[src/rtl/fpga_link_pkg.sv]
// Shared definitions for the FPGA-to-FPGA serial link (receive and transmit sides).
package fpga_link_pkg;

  // Receiver control states; the transmit side reuses the same encoding.
  typedef enum logic [2:0] {
    ST_IDLE      = 3'd0,
    ST_START     = 3'd1,
    ST_DATA      = 3'd2,
    ST_STOP      = 3'd3,
    ST_WAIT_IDLE = 3'd4
  } link_state_t;

  // Frame shape: start bit, DATA_BITS data bits LSB first, one stop bit, no parity.
  localparam int   DATA_BITS   = 8;
  localparam logic STOP_LEVEL  = 1'b1;
  localparam logic START_LEVEL = 1'b0;
  localparam logic IDLE_LEVEL  = 1'b1;

endpackage

[src/rtl/fpga_bit_sync.sv]
// Two-flop synchronizer bringing the asynchronous serial line into the clock domain.
module fpga_bit_sync #(
  parameter logic RESET_LEVEL = 1'b1
) (
  input  logic clock,
  input  logic reset,
  input  logic async_in,
  output logic sync_out
);

  logic meta;

  // Both flops come out of reset at the line's idle level so no false edge is seen.
  always_ff @(posedge clock) begin
    if (reset) begin
      meta     <= RESET_LEVEL;
      sync_out <= RESET_LEVEL;
    end else begin
      meta     <= async_in;
      sync_out <= meta;
    end
  end

endmodule

[src/rtl/fpga_serial_receiver.sv]
// Serial byte receiver: start-bit qualification, mid-bit sampling, stop check and handshake.
module fpga_serial_receiver
  import fpga_link_pkg::*;
#(
  parameter int CLKS_PER_BIT = 16
) (
  input  logic       clock,
  input  logic       reset,
  input  logic       data_in_s,
  input  logic       ack,
  output logic [7:0] data_out,
  output logic       data_ready,
  output logic       framing_error,
  output logic       overrun,
  output logic       busy
);

  localparam int BAUD_W = $clog2(CLKS_PER_BIT) + 1;
  localparam int BIT_W  = $clog2(DATA_BITS);
  localparam logic [BAUD_W-1:0] FULL_LAST = BAUD_W'(CLKS_PER_BIT - 1);
  localparam logic [BAUD_W-1:0] HALF_LAST = BAUD_W'(CLKS_PER_BIT / 2 - 1);
  localparam logic [BIT_W-1:0]  LAST_BIT  = BIT_W'(DATA_BITS - 1);

  link_state_t            state;
  link_state_t            next_state;
  logic                   line;
  logic [BAUD_W-1:0]      baud_cnt;
  logic [BIT_W-1:0]       bit_cnt;
  logic [DATA_BITS-1:0]   shift_reg;
  logic                   baud_clear;
  logic                   bit_clear;
  logic                   shift_en;
  logic                   byte_done;
  logic                   frame_err;

  fpga_bit_sync #(
    .RESET_LEVEL (IDLE_LEVEL)
  ) u_sync (
    .clock    (clock),
    .reset    (reset),
    .async_in (data_in_s),
    .sync_out (line)
  );

  assign busy = (state != ST_IDLE);

  // State register; reset abandons any partial frame.
  always_ff @(posedge clock) begin
    if (reset) begin
      state <= ST_IDLE;
    end else begin
      state <= next_state;
    end
  end

  // Next state plus the per-cycle strobes that steer the counters and outputs.
  always_comb begin
    next_state = state;
    baud_clear = 1'b0;
    bit_clear  = 1'b0;
    shift_en   = 1'b0;
    byte_done  = 1'b0;
    frame_err  = 1'b0;
    case (state)
      ST_IDLE: begin
        baud_clear = 1'b1;
        if (line == START_LEVEL) begin
          bit_clear  = 1'b1;
          next_state = ST_START;
        end
      end
      ST_START: begin
        if (baud_cnt == HALF_LAST) begin
          baud_clear = 1'b1;
          next_state = (line == START_LEVEL) ? ST_DATA : ST_IDLE;
        end
      end
      ST_DATA: begin
        if (baud_cnt == FULL_LAST) begin
          baud_clear = 1'b1;
          shift_en   = 1'b1;
          if (bit_cnt == LAST_BIT) begin
            next_state = ST_STOP;
          end
        end
      end
      ST_STOP: begin
        if (baud_cnt == FULL_LAST) begin
          baud_clear = 1'b1;
          if (line == STOP_LEVEL) begin
            byte_done  = 1'b1;
            next_state = ST_IDLE;
          end else begin
            frame_err  = 1'b1;
            next_state = ST_WAIT_IDLE;
          end
        end
      end
      ST_WAIT_IDLE: begin
        baud_clear = 1'b1;
        if (line == IDLE_LEVEL) begin
          next_state = ST_IDLE;
        end
      end
      default: begin
        next_state = ST_IDLE;
      end
    endcase
  end

  // Baud and bit counters plus the LSB-first shift register (new bits enter at the MSB).
  always_ff @(posedge clock) begin
    if (reset) begin
      baud_cnt  <= '0;
      bit_cnt   <= '0;
      shift_reg <= '0;
    end else begin
      baud_cnt <= baud_clear ? '0 : baud_cnt + BAUD_W'(1);
      if (bit_clear) begin
        bit_cnt <= '0;
      end else if (shift_en) begin
        bit_cnt <= bit_cnt + BIT_W'(1);
      end
      if (shift_en) begin
        shift_reg <= {line, shift_reg[DATA_BITS-1:1]};
      end
    end
  end

  // Consumer-facing flags: ack clears first, then a completed byte may set them again.
  always_ff @(posedge clock) begin
    if (reset) begin
      data_out      <= 8'h00;
      data_ready    <= 1'b0;
      framing_error <= 1'b0;
      overrun       <= 1'b0;
    end else begin
      if (ack) begin
        data_ready <= 1'b0;
        overrun    <= 1'b0;
      end
      if (byte_done) begin
        data_out      <= shift_reg;
        data_ready    <= 1'b1;
        framing_error <= 1'b0;
        if (data_ready && !ack) begin
          overrun <= 1'b1;
        end
      end
      if (frame_err) begin
        framing_error <= 1'b1;
      end
    end
  end

endmodule

[config.mk]
export PLATFORM = asap7
export DESIGN_NAME = fpga_serial_receiver
export DESIGN_NICKNAME = d
export VERILOG_FILES = /design/src/rtl/fpga_link_pkg.sv /design/src/rtl/fpga_bit_sync.sv /design/src/rtl/fpga_serial_receiver.sv
export SDC_FILE = /design/constraint.sdc
export NUM_CORES = 1
export LEC_CHECK = 0
export BUFFER_PORTS_ARGS = -buffer_cell BUFx2_ASAP7_75t_R
export CAP_MARGIN = 10
export CELL_PAD_IN_SITES_DETAIL_PLACEMENT = 0
export CELL_PAD_IN_SITES_GLOBAL_PLACEMENT = 1
export CORE_ASPECT_RATIO = 0.7
export CORE_UTILIZATION = 49
export CORNER = TC
export CTS_BUF_LIST = BUFx4_ASAP7_75t_R BUFx8_ASAP7_75t_R BUFx16f_ASAP7_75t_R
export DETAILED_ROUTE_END_ITERATION = 8
export PLACE_DENSITY = 0.94
export SYNTH_ARGS = -nofsm -noshare
export SYNTH_HDL_FRONTEND = slang
export SYNTH_SLANG_ARGS = --single-unit
[constraint.sdc]
# times in ps, capacitances in fF
create_clock -name clock -period 570 [get_ports clock]
set_clock_uncertainty 15 [all_clocks]
set_input_delay 0 -clock clock [delete_from_list [all_inputs] [get_ports clock]]
set_output_delay 0 -clock clock [all_outputs]
set_load 0.5 [all_outputs]
Word-level counts from Yosys, hierarchy flattened

Cells that the tools add are included.

Input bits: 4
Output and inout bits: 12
Register bits after elaboration: 32
Word-level logic and storage cells: 63

Reductions and logical operators: 11
Equal/unequal tests: 13
Multiplexer cells: 27
$add $sub $neg: 2

Operator list:

| operator              | number |
|---|---|
| $mux W3               | 7 |
| $mux W1               | 17 |
| $pmux W3 S5           | 1 |
| $ne A2 B2 Y1 const B  | 5 |
| $reduce_or A2 Y1      | 4 |
| $eq A3 B2 Y1 const B  | 2 |
| $eq A3 B3 Y1 const B  | 2 |
| $reduce_and A6 Y1     | 1 |
| $add A5 B1 Y5 const B | 1 |
| $eq A5 B3 Y1 const B  | 1 |
| $eq A5 B4 Y1 const B  | 1 |
| $reduce_bool A2 Y1    | 2 |
| $add A3 B1 Y3 const B | 1 |
| $eq A3 B1 Y1 const B  | 1 |
| $logic_not A3 Y1      | 1 |
| $pmux W1 S3           | 1 |
| $reduce_bool A3 Y1    | 1 |
| $mux W2               | 1 |
| $ne A2 B1 Y1 const B  | 1 |
| $logic_and A1 B1 Y1   | 1 |
| $logic_not A1 Y1      | 1 |

Logic depth before layout (Yosys ltp)

Gate-level depths: netlist of run 1.

Depth in word-level cells: 5
Mapped depth: 6
Mapped depth without buffers: 5

Hierarchy

Synthesis of run 1 repeated with hierarchy kept, for this count alone.

Cell total of the unflattened synthesis: 147
Area total of the unflattened synthesis: 19.829 µm²

By module, submodules not included:

| module               | seq. area each (µm²) | cells each | area an instance (µm²) | instances |
|---|---|---|---|---|
| fpga_serial_receiver | 8.748                | 141        | 18.823                 | 1 |
| fpga_bit_sync        | 0.583                | 6          | 1.006                  | 1 |

Worst setup path before layout of run 1

OpenSTA, ideal clock, no wires.

Path kind: flip-flop to flip-flop
Start point: register baud_cnt[0]
End point: register bit_cnt[2]
Cell stages (with the launch flop): 6
Path slack: 270.3 ps
Clock period less this slack: 299.7 ps
Setup time: 14.3 ps
Path buffers: 0
Arrival: 270.5 ps
Cell sequence: DFFHQNx1 OR4x1 OR5x1 OR3x1 XOR2x2 AND2x4

Cells in the longest elaborated chain, start to end: 3

RTL lines:

| item                   | line                        | text |
|---|---|---|
| start, declared        | fpga_serial_receiver.sv:27  | `logic [BAUD_W-1:0] baud_cnt;` |
| start signal, assigned | fpga_serial_receiver.sv:118 | `baud_cnt <= baud_clear ? '0 : baud_cnt + BAUD_W'(1);` |
| $eq A5 B4 Y1           | fpga_serial_receiver.sv:79  | `if (baud_cnt == FULL_LAST) begin` |
| $mux W1                | fpga_serial_receiver.sv:79  |  |
| $mux W1                | fpga_serial_receiver.sv:64  | `case (state)` |
| end signal, assigned   | fpga_serial_receiver.sv:122 | `bit_cnt <= bit_cnt + BIT_W'(1);` |
| end, declared          | fpga_serial_receiver.sv:28  | `logic [BIT_W-1:0] bit_cnt;` |

Every way passes these cells.
A chain may end at the register's enable or synchronous reset.

Worst setup path in the final report of run 1

Same ends and word-level chain as after synthesis.

==> results of run 1 <==
==> kinds of logic after synthesis <==
logic type | after synthesis | share of synthesized area (%)
flip-flops | 32 | 47.5
XOR/XNOR | 4 | 3.27
buffers and inverters | 28 | 6.98
AO/OA/AOI/OAI | 31 | 18.8
AND/OR/NAND/NOR | 50 | 23.5
==> worst max-delay path by stage <==
stage	startpoint	endpoint	slack (ps)
2_1_floorplan	baud_cnt[0]	bit_cnt[2]	270
3_3_place_gp	baud_cnt[0]	bit_cnt[2]	229
3_5_place_dp	baud_cnt[0]	bit_cnt[2]	223
4_1_cts	baud_cnt[0]	bit_cnt[2]	221
5_1_grt	baud_cnt[0]	bit_cnt[2]	214
6_report	baud_cnt[0]	bit_cnt[2]	222
==> per-layer routing <==
layer  track usage (%)  vias to the layer above
M5                2.42                        0
M2                14.7                      659
M3                10.7                       77
M4                3.55                       14
M7                   0                        -
M6                   0                        0
M1                   -                      544
==> critical path: stages, from the launching register on <==
cell,delay [ps]
DFFHQNx1_ASAP7_75t_R,68
OR4x1_ASAP7_75t_R,59
OR5x1_ASAP7_75t_R,98
OR3x1_ASAP7_75t_R,43
XOR2x2_ASAP7_75t_R,35
AND2x4_ASAP7_75t_R,18
==> cell type report <==
| class | instances | area [um^2] | share of cell area, % |
|---|---|---|---|
| clock buffers | 6 | 0.612 | 2.66 |
| repair buffers | 25 | 1.82 | 7.93 |
| inverters | 24 | 1.05 | 4.57 |
| flip-flops and latches | 32 | 9.33 | 40.6 |
| clock inverters | 2 | 0.131 | 0.571 |
| well taps | 38 | 1.11 | 4.82 |
| multi-input cells | 85 | 8.94 | 38.9 |
==> synthesized netlist by cell type (2+ instances only) <==
cell                  count
OA211x2_ASAP7_75t_R       9
XOR2x2_ASAP7_75t_R        4
OR4x1_ASAP7_75t_R         2
BUFx3_ASAP7_75t_R         2
AOI21x1_ASAP7_75t_R       4
AND2x2_ASAP7_75t_R        5
OA21x2_ASAP7_75t_R        5
NAND2x1_ASAP7_75t_R      12
INVx1_ASAP7_75t_R        24
BUFx2_ASAP7_75t_R         2
OAI21x1_ASAP7_75t_R       2
AO21x1_ASAP7_75t_R        3
DFFHQNx1_ASAP7_75t_R     32
OAI22x1_ASAP7_75t_R       8
OR3x1_ASAP7_75t_R         7
OR5x1_ASAP7_75t_R         2
OR2x2_ASAP7_75t_R         5
NOR2x1_ASAP7_75t_R        4
AND3x1_ASAP7_75t_R        7
AND4x1_ASAP7_75t_R        3
==> metrics by stage <==
stage	setup WS (ps)	instance area [um^2]
after floorplan	270	19.6
after global routing	214	23.0
after CTS	221	23.0
after detailed placement	223	21.5
final	222	23.0
after global placement	229	21.5
==> power groups by stage <==
stage / clock, mW / combinational, mW / sequential (mW)
after global placement: 0 / 0.00833 / 0.0716
after floorplan: 0 / 0.00699 / 0.0714
after CTS: 0.0428 / 0.00951 / 0.0690
final: 0.0423 / 0.00951 / 0.0690
after global routing: 0.0450 / 0.0101 / 0.0690
after detailed placement: 0 / 0.00844 / 0.0717
==> results by group, run 1 <==
Synthesis
  – Yosys Warn Count: 1
  – Post-synthesis register bit count: 32
  – Area of the mapped netlist: 19.6 um^2
  – Portion of the post-synthesis area used by sequential elements: 47.5%
  – Mapped Avg Cell Area: 0.135 um^2
  – Dominant cell type by area after synthesis: DFFHQNx1_ASAP7_75t_R
  – Fraction of registers with async set or reset after synthesis: 0%
  – Instance count of the mapped netlist: 145
  – Area contributors post-synth: DFFHQNx1_ASAP7_75t_R (48%), OAI22x1_ASAP7_75t_R (5.9%), INVx1_ASAP7_75t_R (5.3%), NAND2x1_ASAP7_75t_R (5.3%), OA211x2_ASAP7_75t_R (5.3%)
  – Synthesized netlist net count: 149
  – Most used flip-flop cell after synthesis: DFFHQNx1_ASAP7_75t_R
  – Fraction of synthesized cell area taken by the top area cell type: 47.5%
  – Number of distinct library cells after synthesis: 23

GRT
  – Sum of overflow across all layers after global routing: 0
  – Via count of the first global-routing pass: 1242
  – Pin count of the biggest net entering global routing: 15
  – Global-route wire length before repair: 543 um
  – Overall global routing resource usage: 6.32%

Cells and area
  – Count of placed standard cells in the final layout, fillers left out: 212
  – Most frequent cells in the layout: DFFHQNx1_ASAP7_75t_R (32), BUFx2_ASAP7_75t_R (25), INVx1_ASAP7_75t_R (24)
  – Util after Layout: 59.7%
  – Antenna fix cells: 0
  – Commonest non-fill, non-tap cell in the layout: DFFHQNx1_ASAP7_75t_R
  – Share of cells above drive strength 1: 36.2%
  – Final net count: 177
  – Filler cell count: 186
  – Area overhead of the layout relative to synthesis: 17.1%

Pwr
  – Post-route total power: 121 uW
  – Power share of the combinational group: 7.9%
  – Share of power burned in registers: 57.1%
  – Maximum resistive drop on vdd: 1340 uV
  – Share of total power consumed by net switching: 23.5%
  – Net switching component of the power: 28.4 uW
  – Clock power share: 35.0%
  – Leakage power: 21.3 nW
  – Internal power of the cells: 92.4 uW
  – Power density over the cells: 5250 mW/mm^2

Hold path
  – Hold path endpoint: u_sync.meta
  – Count of cells along the worst hold path: 5
  – Worst min-delay path startpoint: data_in_s
  – Worst hold-check path type: primary input to flop

Placed design
  – Final GP Congestion: 0.489
  – Number of buffer cells added on primary ports: 15
  – Total placed cells including tap cells: 194
  – Final HPWL DP: 222 um

Timing
  – Sum of negative setup slack: 0 ps
  – Time the worst path needs with I/O delays and setup: 348 ps
  – Final worst path period share: 61.0%
  – Max frequency: 2880 MHz
  – Slew at the pin closest to its max-slew limit: 115 ps
  – Final count of hold timing violations: 0
  – Unrepaired setup endpoints after global routing: no
  – Max-slew violation count: 0
  – Worst relative slew slack: 64.2%
  – Finish-stage setup viols: 0
  – Final hold slack: 1.88 ps

Routing
  – DR WL M4: 32 um
  – M2 wire length: 135 um
  – Number of violations reported at the end of detailed-routing iteration 0: 32
  – Average wire length per cell after detail routing: 1.43 um
  – DRC violations left: 0
  – Total iterations of the first detailed-routing run: 4
  – Final WL: 304 um
  – Via total after detailed routing: 1294
  – Number of nets with antenna violations after detailed routing: 0
  – Via/cell ratio: 6.10
  – Max layer used: M5
  – Routed length on M3: 125 um

Die
  – Initial core utilization: 51.0%
  – Top Ports: 16
  – Vert. Die Dim: 7.30 um
  – Row count: 19
  – Floorplan die area: 69.8 um^2
  – Area inside the core boundary: 38.5 um^2
  – Die span in x: 9.57 um

Clock tree
  – CTS tree: done
  – Insertion delay to the later sink of the worst-skew pair: 54 ps
  – Clock transition at the register clock pins on the worst setup and hold paths after CTS: 21 ps
  – Clock root buffer: BUFx4_ASAP7_75t_R
  – Number of buffers created by CTS: 5
  – CTS hold repair buffers: 10
  – Post-CTS Resized: 0
  – Number of buffers added for setup after CTS: 0
  – Maximum level of the CTS H-tree: 2
  – Clk sinks: 32
  – Max Buffers Root-to-Sink: 2

Worst setup path
  – Category of the worst setup path launch point: flop
  – Minimum setup slack among reg-to-reg paths: 222 ps
  – CP endpoint kind: flop
  – Required time of the critical path: 599 ps
  – FF-to-FF End: bit_cnt[2]
  – Type of the worst setup path: flop to flop
  – Maximum net fanout on the critical path: 14
  – Start of the worst register-to-register path: baud_cnt[0]
  – Count of cells along the worst register-to-register path: 5
  – Data arrival time at the worst-slack endpoint: 377 ps

Run
  – Count of max-cap constraint violations: 0

Status
  – Outcome: complete, no violations
No activity file was read; power rests on OpenSTA's default activity.
==> inputs of run 2 (changes only) <==
ABC_AREA = 1   (was not set)
CORE_UTILIZATION = 42   (was 49)
PLACE_DENSITY = 0.86   (was 0.94)
clock period = 286 ps   (was 570 ps; I/O delays follow)
==> run 2 against run 1 <==
Non-clock buffer count up 3. First-iteration DRC count decreased by 19%. Setup slack got worse by 200 ps. Flip-flop and latch count did not move. Sequential share of layout area down 5.0 points. Utilization shrank 9.2 points. Synthesized area increased by 16%. Register-to-register slack worse by 200 ps. Wire length increased by 8.9%. Final cell count grew 13%. Synthesized cell count is 15% higher. Clock power grew 140%.
==> results by group, run 2 <==
Die
  – Die span in x: 10.8 um (was 9.57 um)
  – Top Ports: 16 (unchanged)
  – Initial core utilization: 43.9% (was 51.0%)
  – Floorplan die area: 88.3 um^2 (was 69.8 um^2)
  – Row count: 22 (was 19)
  – Area inside the core boundary: 52.0 um^2 (was 38.5 um^2)
  – Vert. Die Dim: 8.17 um (was 7.30 um)

Routing
  – Total iterations of the first detailed-routing run: 3 (was 4)
  – Via/cell ratio: 5.78 (was 6.10)
  – Via total after detailed routing: 1381 (was 1294)
  – DRC violations left: 0 (unchanged)
  – Number of nets with antenna violations after detailed routing: 0 (unchanged)
  – Final WL: 331 um (was 304 um)
  – Average wire length per cell after detail routing: 1.38 um (was 1.43 um)
  – Number of violations reported at the end of detailed-routing iteration 0: 26 (was 32)

Placed design
  – Final GP Congestion: 0.518 (was 0.489)
  – DP Worst Slack: 22.9 ps (was 223 ps)
  – Number of buffer cells added on primary ports: 15 (unchanged)
  – Final HPWL DP: 251 um (was 222 um)

Worst setup path
  – CP endpoint kind: flop (unchanged)
  – Minimum setup slack among reg-to-reg paths: 23 ps (was 222 ps)
  – Data arrival time at the worst-slack endpoint: 291 ps (was 377 ps)
  – Required time of the critical path: 314 ps (was 599 ps)
  – Category of the worst setup path launch point: flop (unchanged)
  – Maximum net fanout on the critical path: 9 (was 14)
  – Type of the worst setup path: flop to flop (unchanged)

Clock tree
  – Max Buffers Root-to-Sink: 2 (unchanged)
  – CTS tree: done (unchanged)
  – Clock root buffer: BUFx4_ASAP7_75t_R (unchanged)
  – Number of buffers created by CTS: 5 (unchanged)
  – Clk sinks: 32 (unchanged)
  – Insertion delay to the later sink of the worst-skew pair: 54 ps (about the same)
  – Post-CTS Resized: 0 (unchanged)
  – CTS hold repair buffers: 10 (unchanged)
  – Maximum level of the CTS H-tree: 2 (unchanged)
  – Number of buffers added for setup after CTS: 0 (unchanged)
  – Clock transition at the register clock pins on the worst setup and hold paths after CTS: 20 ps (was 21 ps)

Cells and area
  – Commonest non-fill, non-tap cell in the layout: DFFHQNx1_ASAP7_75t_R (unchanged)
  – Antenna fix cells: 0 (unchanged)
  – Util after Layout: 50.5% (was 59.7%)
  – Share of cells above drive strength 1: 32.8% (was 36.2%)
  – Final net count: 198 (was 177)
  – Most frequent cells in the layout: DFFHQNx1_ASAP7_75t_R (32), BUFx2_ASAP7_75t_R (25), INVx1_ASAP7_75t_R (23), AO21x1_ASAP7_75t_R (23), AOI21x1_ASAP7_75t_R (19) (was DFFHQNx1_ASAP7_75t_R (32), BUFx2_ASAP7_75t_R (25), INVx1_ASAP7_75t_R (24))
  – Area overhead of the layout relative to synthesis: 14.9% (was 17.1%)

Synthesis
  – Most used flip-flop cell after synthesis: DFFHQNx1_ASAP7_75t_R (unchanged)
  – Fraction of synthesized cell area taken by the top area cell type: 40.9% (was 47.5%)
  – Portion of the post-synthesis area used by sequential elements: 40.9% (was 47.5%)
  – Dominant cell type by area after synthesis: DFFHQNx1_ASAP7_75t_R (unchanged)
  – Area contributors post-synth: DFFHQNx1_ASAP7_75t_R (41%), AOI21x1_ASAP7_75t_R (9.7%), AO21x1_ASAP7_75t_R (8.8%), INVx1_ASAP7_75t_R (4.4%), NOR3x1_ASAP7_75t_R (3.5%) (was DFFHQNx1_ASAP7_75t_R (48%), OAI22x1_ASAP7_75t_R (5.9%), INVx1_ASAP7_75t_R (5.3%), NAND2x1_ASAP7_75t_R (5.3%), OA211x2_ASAP7_75t_R (5.3%))
  – Instance count of the mapped netlist: 167 (was 145)
  – Most common cell in the synthesized netlist: DFFHQNx1_ASAP7_75t_R (unchanged)
  – Mapped Avg Cell Area: 0.137 um^2 (was 0.135 um^2)
  – Synthesized netlist net count: 171 (was 149)
  – Yosys Warn Count: 1 (unchanged)
  – Top cells by instance count after synthesis: DFFHQNx1_ASAP7_75t_R (32), AO21x1_ASAP7_75t_R (23), INVx1_ASAP7_75t_R (23) (was DFFHQNx1_ASAP7_75t_R (32), INVx1_ASAP7_75t_R (24), NAND2x1_ASAP7_75t_R (12))
  – Number of distinct library cells after synthesis: 30 (was 23)
  – Post-synthesis register bit count: 32 (unchanged)
  – Area of the mapped netlist: 22.8 um^2 (was 19.6 um^2)
  – Fraction of registers with async set or reset after synthesis: 0% (unchanged)

Timing
  – Unrepaired setup endpoints after global routing: no (unchanged)
  – Max-slew violation count: 0 (unchanged)
  – Finish-stage setup viols: 0 (unchanged)
  – Final worst-path setup slack: 22.7 ps (was 222 ps)
  – Sum of negative setup slack: 0 ps (unchanged)
  – Worst relative slew slack: 74.9% (was 64.2%)
  – Time the worst path needs with I/O delays and setup: 263 ps (was 348 ps)
  – Slew at the pin closest to its max-slew limit: 80.2 ps (was 115 ps)
  – Final worst path period share: 92.1% (was 61.0%)
  – Max frequency: 3800 MHz (was 2880 MHz)
  – Final count of hold timing violations: 0 (unchanged)

Run
  – Count of max-cap constraint violations: 0 (unchanged)

GRT
  – Via count of the first global-routing pass: 1354 (was 1242)
  – Overall global routing resource usage: 5.24% (was 6.32%)
  – Pin count of the biggest net entering global routing: 24 (was 15)
  – Sum of overflow across all layers after global routing: 0 (unchanged)
  – Global-route wire length before repair: 583 um (was 543 um)

Hold path
  – Worst hold-check path type: primary input to flop (unchanged)

Status
  – Outcome: complete, no violations (unchanged)

Pwr
  – Maximum resistive drop on vdd: 4410 uV (was 1340 uV)
  – Leakage power: 23.8 nW (was 21.3 nW)
  – Power density over the cells: 11600 mW/mm^2 (was 5250 mW/mm^2)
## run 2: power breakdown
part | switching [mW] | internal [mW] | total [mW]
sequential | 0.00563 | 0.139 | 0.144
combinational | 0.0315 | 0.0265 | 0.0580
clock | 0.0452 | 0.0562 | 0.101
## run 2: final timing paths
kind | from | endpoint | cells past startpoint
setup reg to reg | state[1] | bit_cnt[2] | 7
setup / recovery | state[1] | bit_cnt[2] | 7
hold / removal | data_in_s | u_sync.meta | 5
hold reg to reg | u_sync.meta | u_sync.sync_out | 1
## run 2: kinds of logic (layout without fill, tap and decap cells)
group           Yosys count  in the layout  share of synthesized area [%]
simple gates             45             45                           23.1
xor+xnor                  5              5                           3.51
buf+inv                  35             63                           9.71
flops                    32             32                           40.9
compound gates           50             50                           22.9
## run 2: worst max-delay path, cell delays in order (launching register included)
cell	delay (ps)
DFFHQNx1_ASAP7_75t_R	65
INVx1_ASAP7_75t_R	27
AND3x4_ASAP7_75t_R	34
INVx3_ASAP7_75t_R	12
NOR2x2_ASAP7_75t_R	14
BUFx3_ASAP7_75t_R	32
AO21x1_ASAP7_75t_R	23
AND3x2_ASAP7_75t_R	27
## run 2: routing by layer
layer	wire length [um]	track usage, %
M4	19	2.45
M3	156	9.71
M6	0	0
M7	0	0
M2	143	11.7
M5	12	1.88
## run 2: final cells by class
| cell class | count | area, um^2 |
|---|---|---|
| clock buffers | 7 | 0.860 |
| clock inverters | 1 | 0.0729 |
| fillers | 248 | 25.7 |
| inverters | 27 | 1.33 |
| multi-input cells | 100 | 11.3 |
| flip-flops and latches | 32 | 9.33 |
| well taps | 44 | 1.28 |
| repair buffers | 28 | 2.08 |
## run 2: metrics by stage
| stage | instances | power [mW] | area, um^2 | hold slack [ps] |
|---|---|---|---|---|
| after floorplan | 167 | 0.201 | 22.8 | -4.88 |
| after global routing | 239 | 0.312 | 26.2 | 2.64 |
| final | 239 | 0.304 | 26.2 | 3.51 |
| after CTS | 239 | 0.305 | 26.2 | 2.70 |
| after global placement | 221 | 0.205 | 24.6 | 11.5 |
| after detailed placement | 221 | 0.206 | 24.6 | 12.7 |
==> inputs of run 3 (changes only) <==
SYNTH_HIERARCHICAL = 1   (was not set)
SYNTH_MINIMUM_KEEP_SIZE = 0   (was not set)
==> run 3 against run 2 <==
Critical path depth stayed put. Die area up 7.3%. Setup slack worse by 12 ps. Non-clock buffer count rose by 5. Utilization shrank 0.43 points. Register-to-register slack worse by 12 ps. Critical endpoint is now state[2]. Sequential power increased by 7%. Synthesized area rose by 9.3%. Fmax down 4.4%. Combinational power increased by 110%.
==> results by group, run 3 <==
Status
  – Outcome: complete, no violations (unchanged)

Die
  – Floorplan die area: 94.8 um^2 (was 88.3 um^2)
  – Top Ports: 16 (unchanged)
  – Row count: 23 (was 22)
  – Initial core utilization: 43.8% (was 43.9%)
  – Die span in x: 11.2 um (was 10.8 um)
  – Vert. Die Dim: 8.45 um (was 8.17 um)
  – Area inside the core boundary: 57.0 um^2 (was 52.0 um^2)

Clock tree
  – Number of buffers added for setup after CTS: 0 (unchanged)
  – Max Buffers Root-to-Sink: 2 (unchanged)
  – Number of buffers created by CTS: 5 (unchanged)
  – Clk sinks: 32 (unchanged)
  – CTS tree: done (unchanged)
  – Maximum level of the CTS H-tree: 2 (unchanged)
  – Insertion delay to the later sink of the worst-skew pair: 55 ps (was 54 ps)
  – Clock root buffer: BUFx4_ASAP7_75t_R (unchanged)
  – Post-CTS Resized: 0 (unchanged)
  – Clock transition at the register clock pins on the worst setup and hold paths after CTS: 21 ps (was 20 ps)

Timing
  – Max-slew violation count: 0 (unchanged)
  – Finish-stage setup viols: 0 (unchanged)
  – Worst relative slew slack: 72.8% (was 74.9%)
  – Max frequency: 3630 MHz (was 3800 MHz)
  – Final worst-path setup slack: 10.5 ps (was 22.7 ps)
  – Final worst path period share: 96.3% (was 92.1%)
  – Sum of negative setup slack: 0 ps (unchanged)
  – Unrepaired setup endpoints after global routing: no (unchanged)
  – Slew at the pin closest to its max-slew limit: 87.2 ps (was 80.2 ps)
  – Final count of hold timing violations: 0 (unchanged)
  – Time the worst path needs with I/O delays and setup: 276 ps (was 263 ps)

Synthesis
  – Number of distinct library cells after synthesis: 28 (was 30)
  – Area contributors post-synth: DFFHQNx1_ASAP7_75t_R (37%), AOI21x1_ASAP7_75t_R (11%), NAND2x1_ASAP7_75t_R (6.7%), INVx1_ASAP7_75t_R (6.1%), OR3x1_ASAP7_75t_R (4.6%) (was DFFHQNx1_ASAP7_75t_R (41%), AOI21x1_ASAP7_75t_R (9.7%), AO21x1_ASAP7_75t_R (8.8%), INVx1_ASAP7_75t_R (4.4%), NOR3x1_ASAP7_75t_R (3.5%))
  – Mapped Avg Cell Area: 0.129 um^2 (was 0.137 um^2)
  – Yosys Warn Count: 33 (was 1)
  – Dominant cell type by area after synthesis: DFFHQNx1_ASAP7_75t_R (unchanged)
  – Fraction of registers with async set or reset after synthesis: 0% (unchanged)
  – Area of the mapped netlist: 25.0 um^2 (was 22.8 um^2)
  – Instance count of the mapped netlist: 194 (was 167)
  – Most used flip-flop cell after synthesis: DFFHQNx1_ASAP7_75t_R (unchanged)
  – Synthesized netlist net count: 198 (was 171)
  – Portion of the post-synthesis area used by sequential elements: 37.4% (was 40.9%)
  – Fraction of synthesized cell area taken by the top area cell type: 37.4% (was 40.9%)
  – Post-synthesis register bit count: 32 (unchanged)
  – Most common cell in the synthesized netlist: INVx1_ASAP7_75t_R (was DFFHQNx1_ASAP7_75t_R)
  – Top cells by instance count after synthesis: INVx1_ASAP7_75t_R (35), DFFHQNx1_ASAP7_75t_R (32), AOI21x1_ASAP7_75t_R (24) (was DFFHQNx1_ASAP7_75t_R (32), AO21x1_ASAP7_75t_R (23), INVx1_ASAP7_75t_R (23))

Worst setup path
  – Required time of the critical path: 316 ps (was 314 ps)
  – Data arrival time at the worst-slack endpoint: 305 ps (was 291 ps)
  – Type of the worst setup path: flop to flop (unchanged)
  – CP endpoint kind: flop (unchanged)
  – Maximum net fanout on the critical path: 7 (was 9)
  – Category of the worst setup path launch point: flop (unchanged)

GRT
  – Global-route wire length before repair: 638 um (was 583 um)
  – Sum of overflow across all layers after global routing: 0 (unchanged)
  – Pin count of the biggest net entering global routing: 21 (was 24)
  – Via count of the first global-routing pass: 1416 (was 1354)
  – Overall global routing resource usage: 5.50% (was 5.24%)

Cells and area
  – Antenna fix cells: 0 (unchanged)
  – Filler cell count: 298 (was 248)
  – Final net count: 229 (was 198)
  – Multi-input gate area in the final layout: 12.8 um^2 (was 11.3 um^2)
  – Share of cells above drive strength 1: 31.0% (was 32.8%)
  – Commonest non-fill, non-tap cell in the layout: INVx1_ASAP7_75t_R (was DFFHQNx1_ASAP7_75t_R)
  – Count of placed standard cells in the final layout, fillers left out: 272 (was 239)
  – Most frequent cells in the layout: INVx1_ASAP7_75t_R (35), DFFHQNx1_ASAP7_75t_R (32), BUFx2_ASAP7_75t_R (29) (was DFFHQNx1_ASAP7_75t_R (32), BUFx2_ASAP7_75t_R (25), INVx1_ASAP7_75t_R (23), AO21x1_ASAP7_75t_R (23), AOI21x1_ASAP7_75t_R (19))
  – Seq. cell area: 9.33 um^2 (unchanged)
  – Area overhead of the layout relative to synthesis: 14.4% (was 14.9%)

Hold path
  – Worst hold-check path type: primary input to flop (unchanged)

Routing
  – Max layer used: M5 (unchanged)
  – Final WL: 370 um (was 331 um)
  – DR WL M4: 33 um (was 19 um)
  – Routed length on M3: 148 um (was 156 um)
  – Total iterations of the first detailed-routing run: 2 (was 3)
  – Via total after detailed routing: 1555 (was 1381)
  – Average wire length per cell after detail routing: 1.36 um (was 1.38 um)
  – Number of violations reported at the end of detailed-routing iteration 0: 10 (was 26)
  – M2 wire length: 178 um (was 143 um)
  – Number of nets with antenna violations after detailed routing: 0 (unchanged)
  – DRC violations left: 0 (unchanged)
  – Via/cell ratio: 5.72 (was 5.78)

Placed design
  – Number of buffer cells added on primary ports: 15 (unchanged)
  – Total placed cells including tap cells: 250 (was 221)
  – Final GP Congestion: 0.494 (was 0.518)
  – Final HPWL DP: 277 um (was 251 um)
  – DP Worst Slack: 26.0 ps (was 22.9 ps)

Pwr
  – Leakage power: 26.0 nW (was 23.8 nW)
  – Maximum resistive drop on vdd: 5110 uV (was 4410 uV)
  – Power density over the cells: 13200 mW/mm^2 (was 11600 mW/mm^2)
  – Post-route total power: 377 uW (was 304 uW)

Run
  – Count of max-cap constraint violations: 0 (unchanged)
[run 3: path summary, 6_finish.rpt]
kind,startpoint,to,slack [ps],cells after the start
max reg2reg,state[1],state[2],10,7
min reg2reg,u_sync/meta,u_sync/sync_out,36,1
min,ack,data_ready,6,6
max,state[1],state[2],10,7
[run 3: through the flow]
step	instance area (um^2)	hold slack (ps)	utilization [%]
2_1_floorplan	25.0	-10.7	-
3_3_place_gp	26.6	7.17	46.7
3_5_place_dp	26.6	7.43	46.7
4_1_cts	28.5	5.98	50.1
5_1_grt	28.5	7.55	50.1
6_report	28.5	6.49	50.1
[run 3: critical path: stages (launching register included)]
cell	delay, ps
DFFHQNx1_ASAP7_75t_R	82
NOR2x1_ASAP7_75t_R	47
NAND2x1_ASAP7_75t_R	38
INVx1_ASAP7_75t_R	16
NOR2x1_ASAP7_75t_R	21
NAND3x1_ASAP7_75t_R	15
AOI21x1_ASAP7_75t_R	13
BUFx2_ASAP7_75t_R	19
[run 3: cells by family after synthesis]
kind of cell	synth area share, %
AND/OR/NAND/NOR	26.9
buffers and inverters	11.5
AO/OA/AOI/OAI	20.3
flip-flops	37.4
XOR/XNOR	3.86
[run 3: final cells by class]
type                       instances  share of cell area, %
multi-input combinational        115                   44.7
sequential                        32                   32.7
timing repair buffer              33                   8.63
inverter                          38                   6.18
tap                               46                   4.70
clock buffer                       8                   3.12
[run 3: metal layers]
| layer | vias up | GRT usage [%] |
|---|---|---|
| M7 | - | 0 |
| M4 | 15 | 2.54 |
| M6 | 0 | 0 |
| M2 | 799 | 14.2 |
| M3 | 75 | 8.44 |
| M5 | 0 | 1.95 |
| M1 | 666 | - |
[run 3: timing repair]
action | CTS | global route
hold buffers | 14 | 0
endpoints found under the setup margin | 0 | 0
endpoints found under the hold margin | 18 | 0
[run 3: power by group]
part,total (mW),internal (mW),switching [mW]
registers,0.154,0.143,0.0110
logic,0.123,0.0438,0.0795
clock network,0.0990,0.0554,0.0436
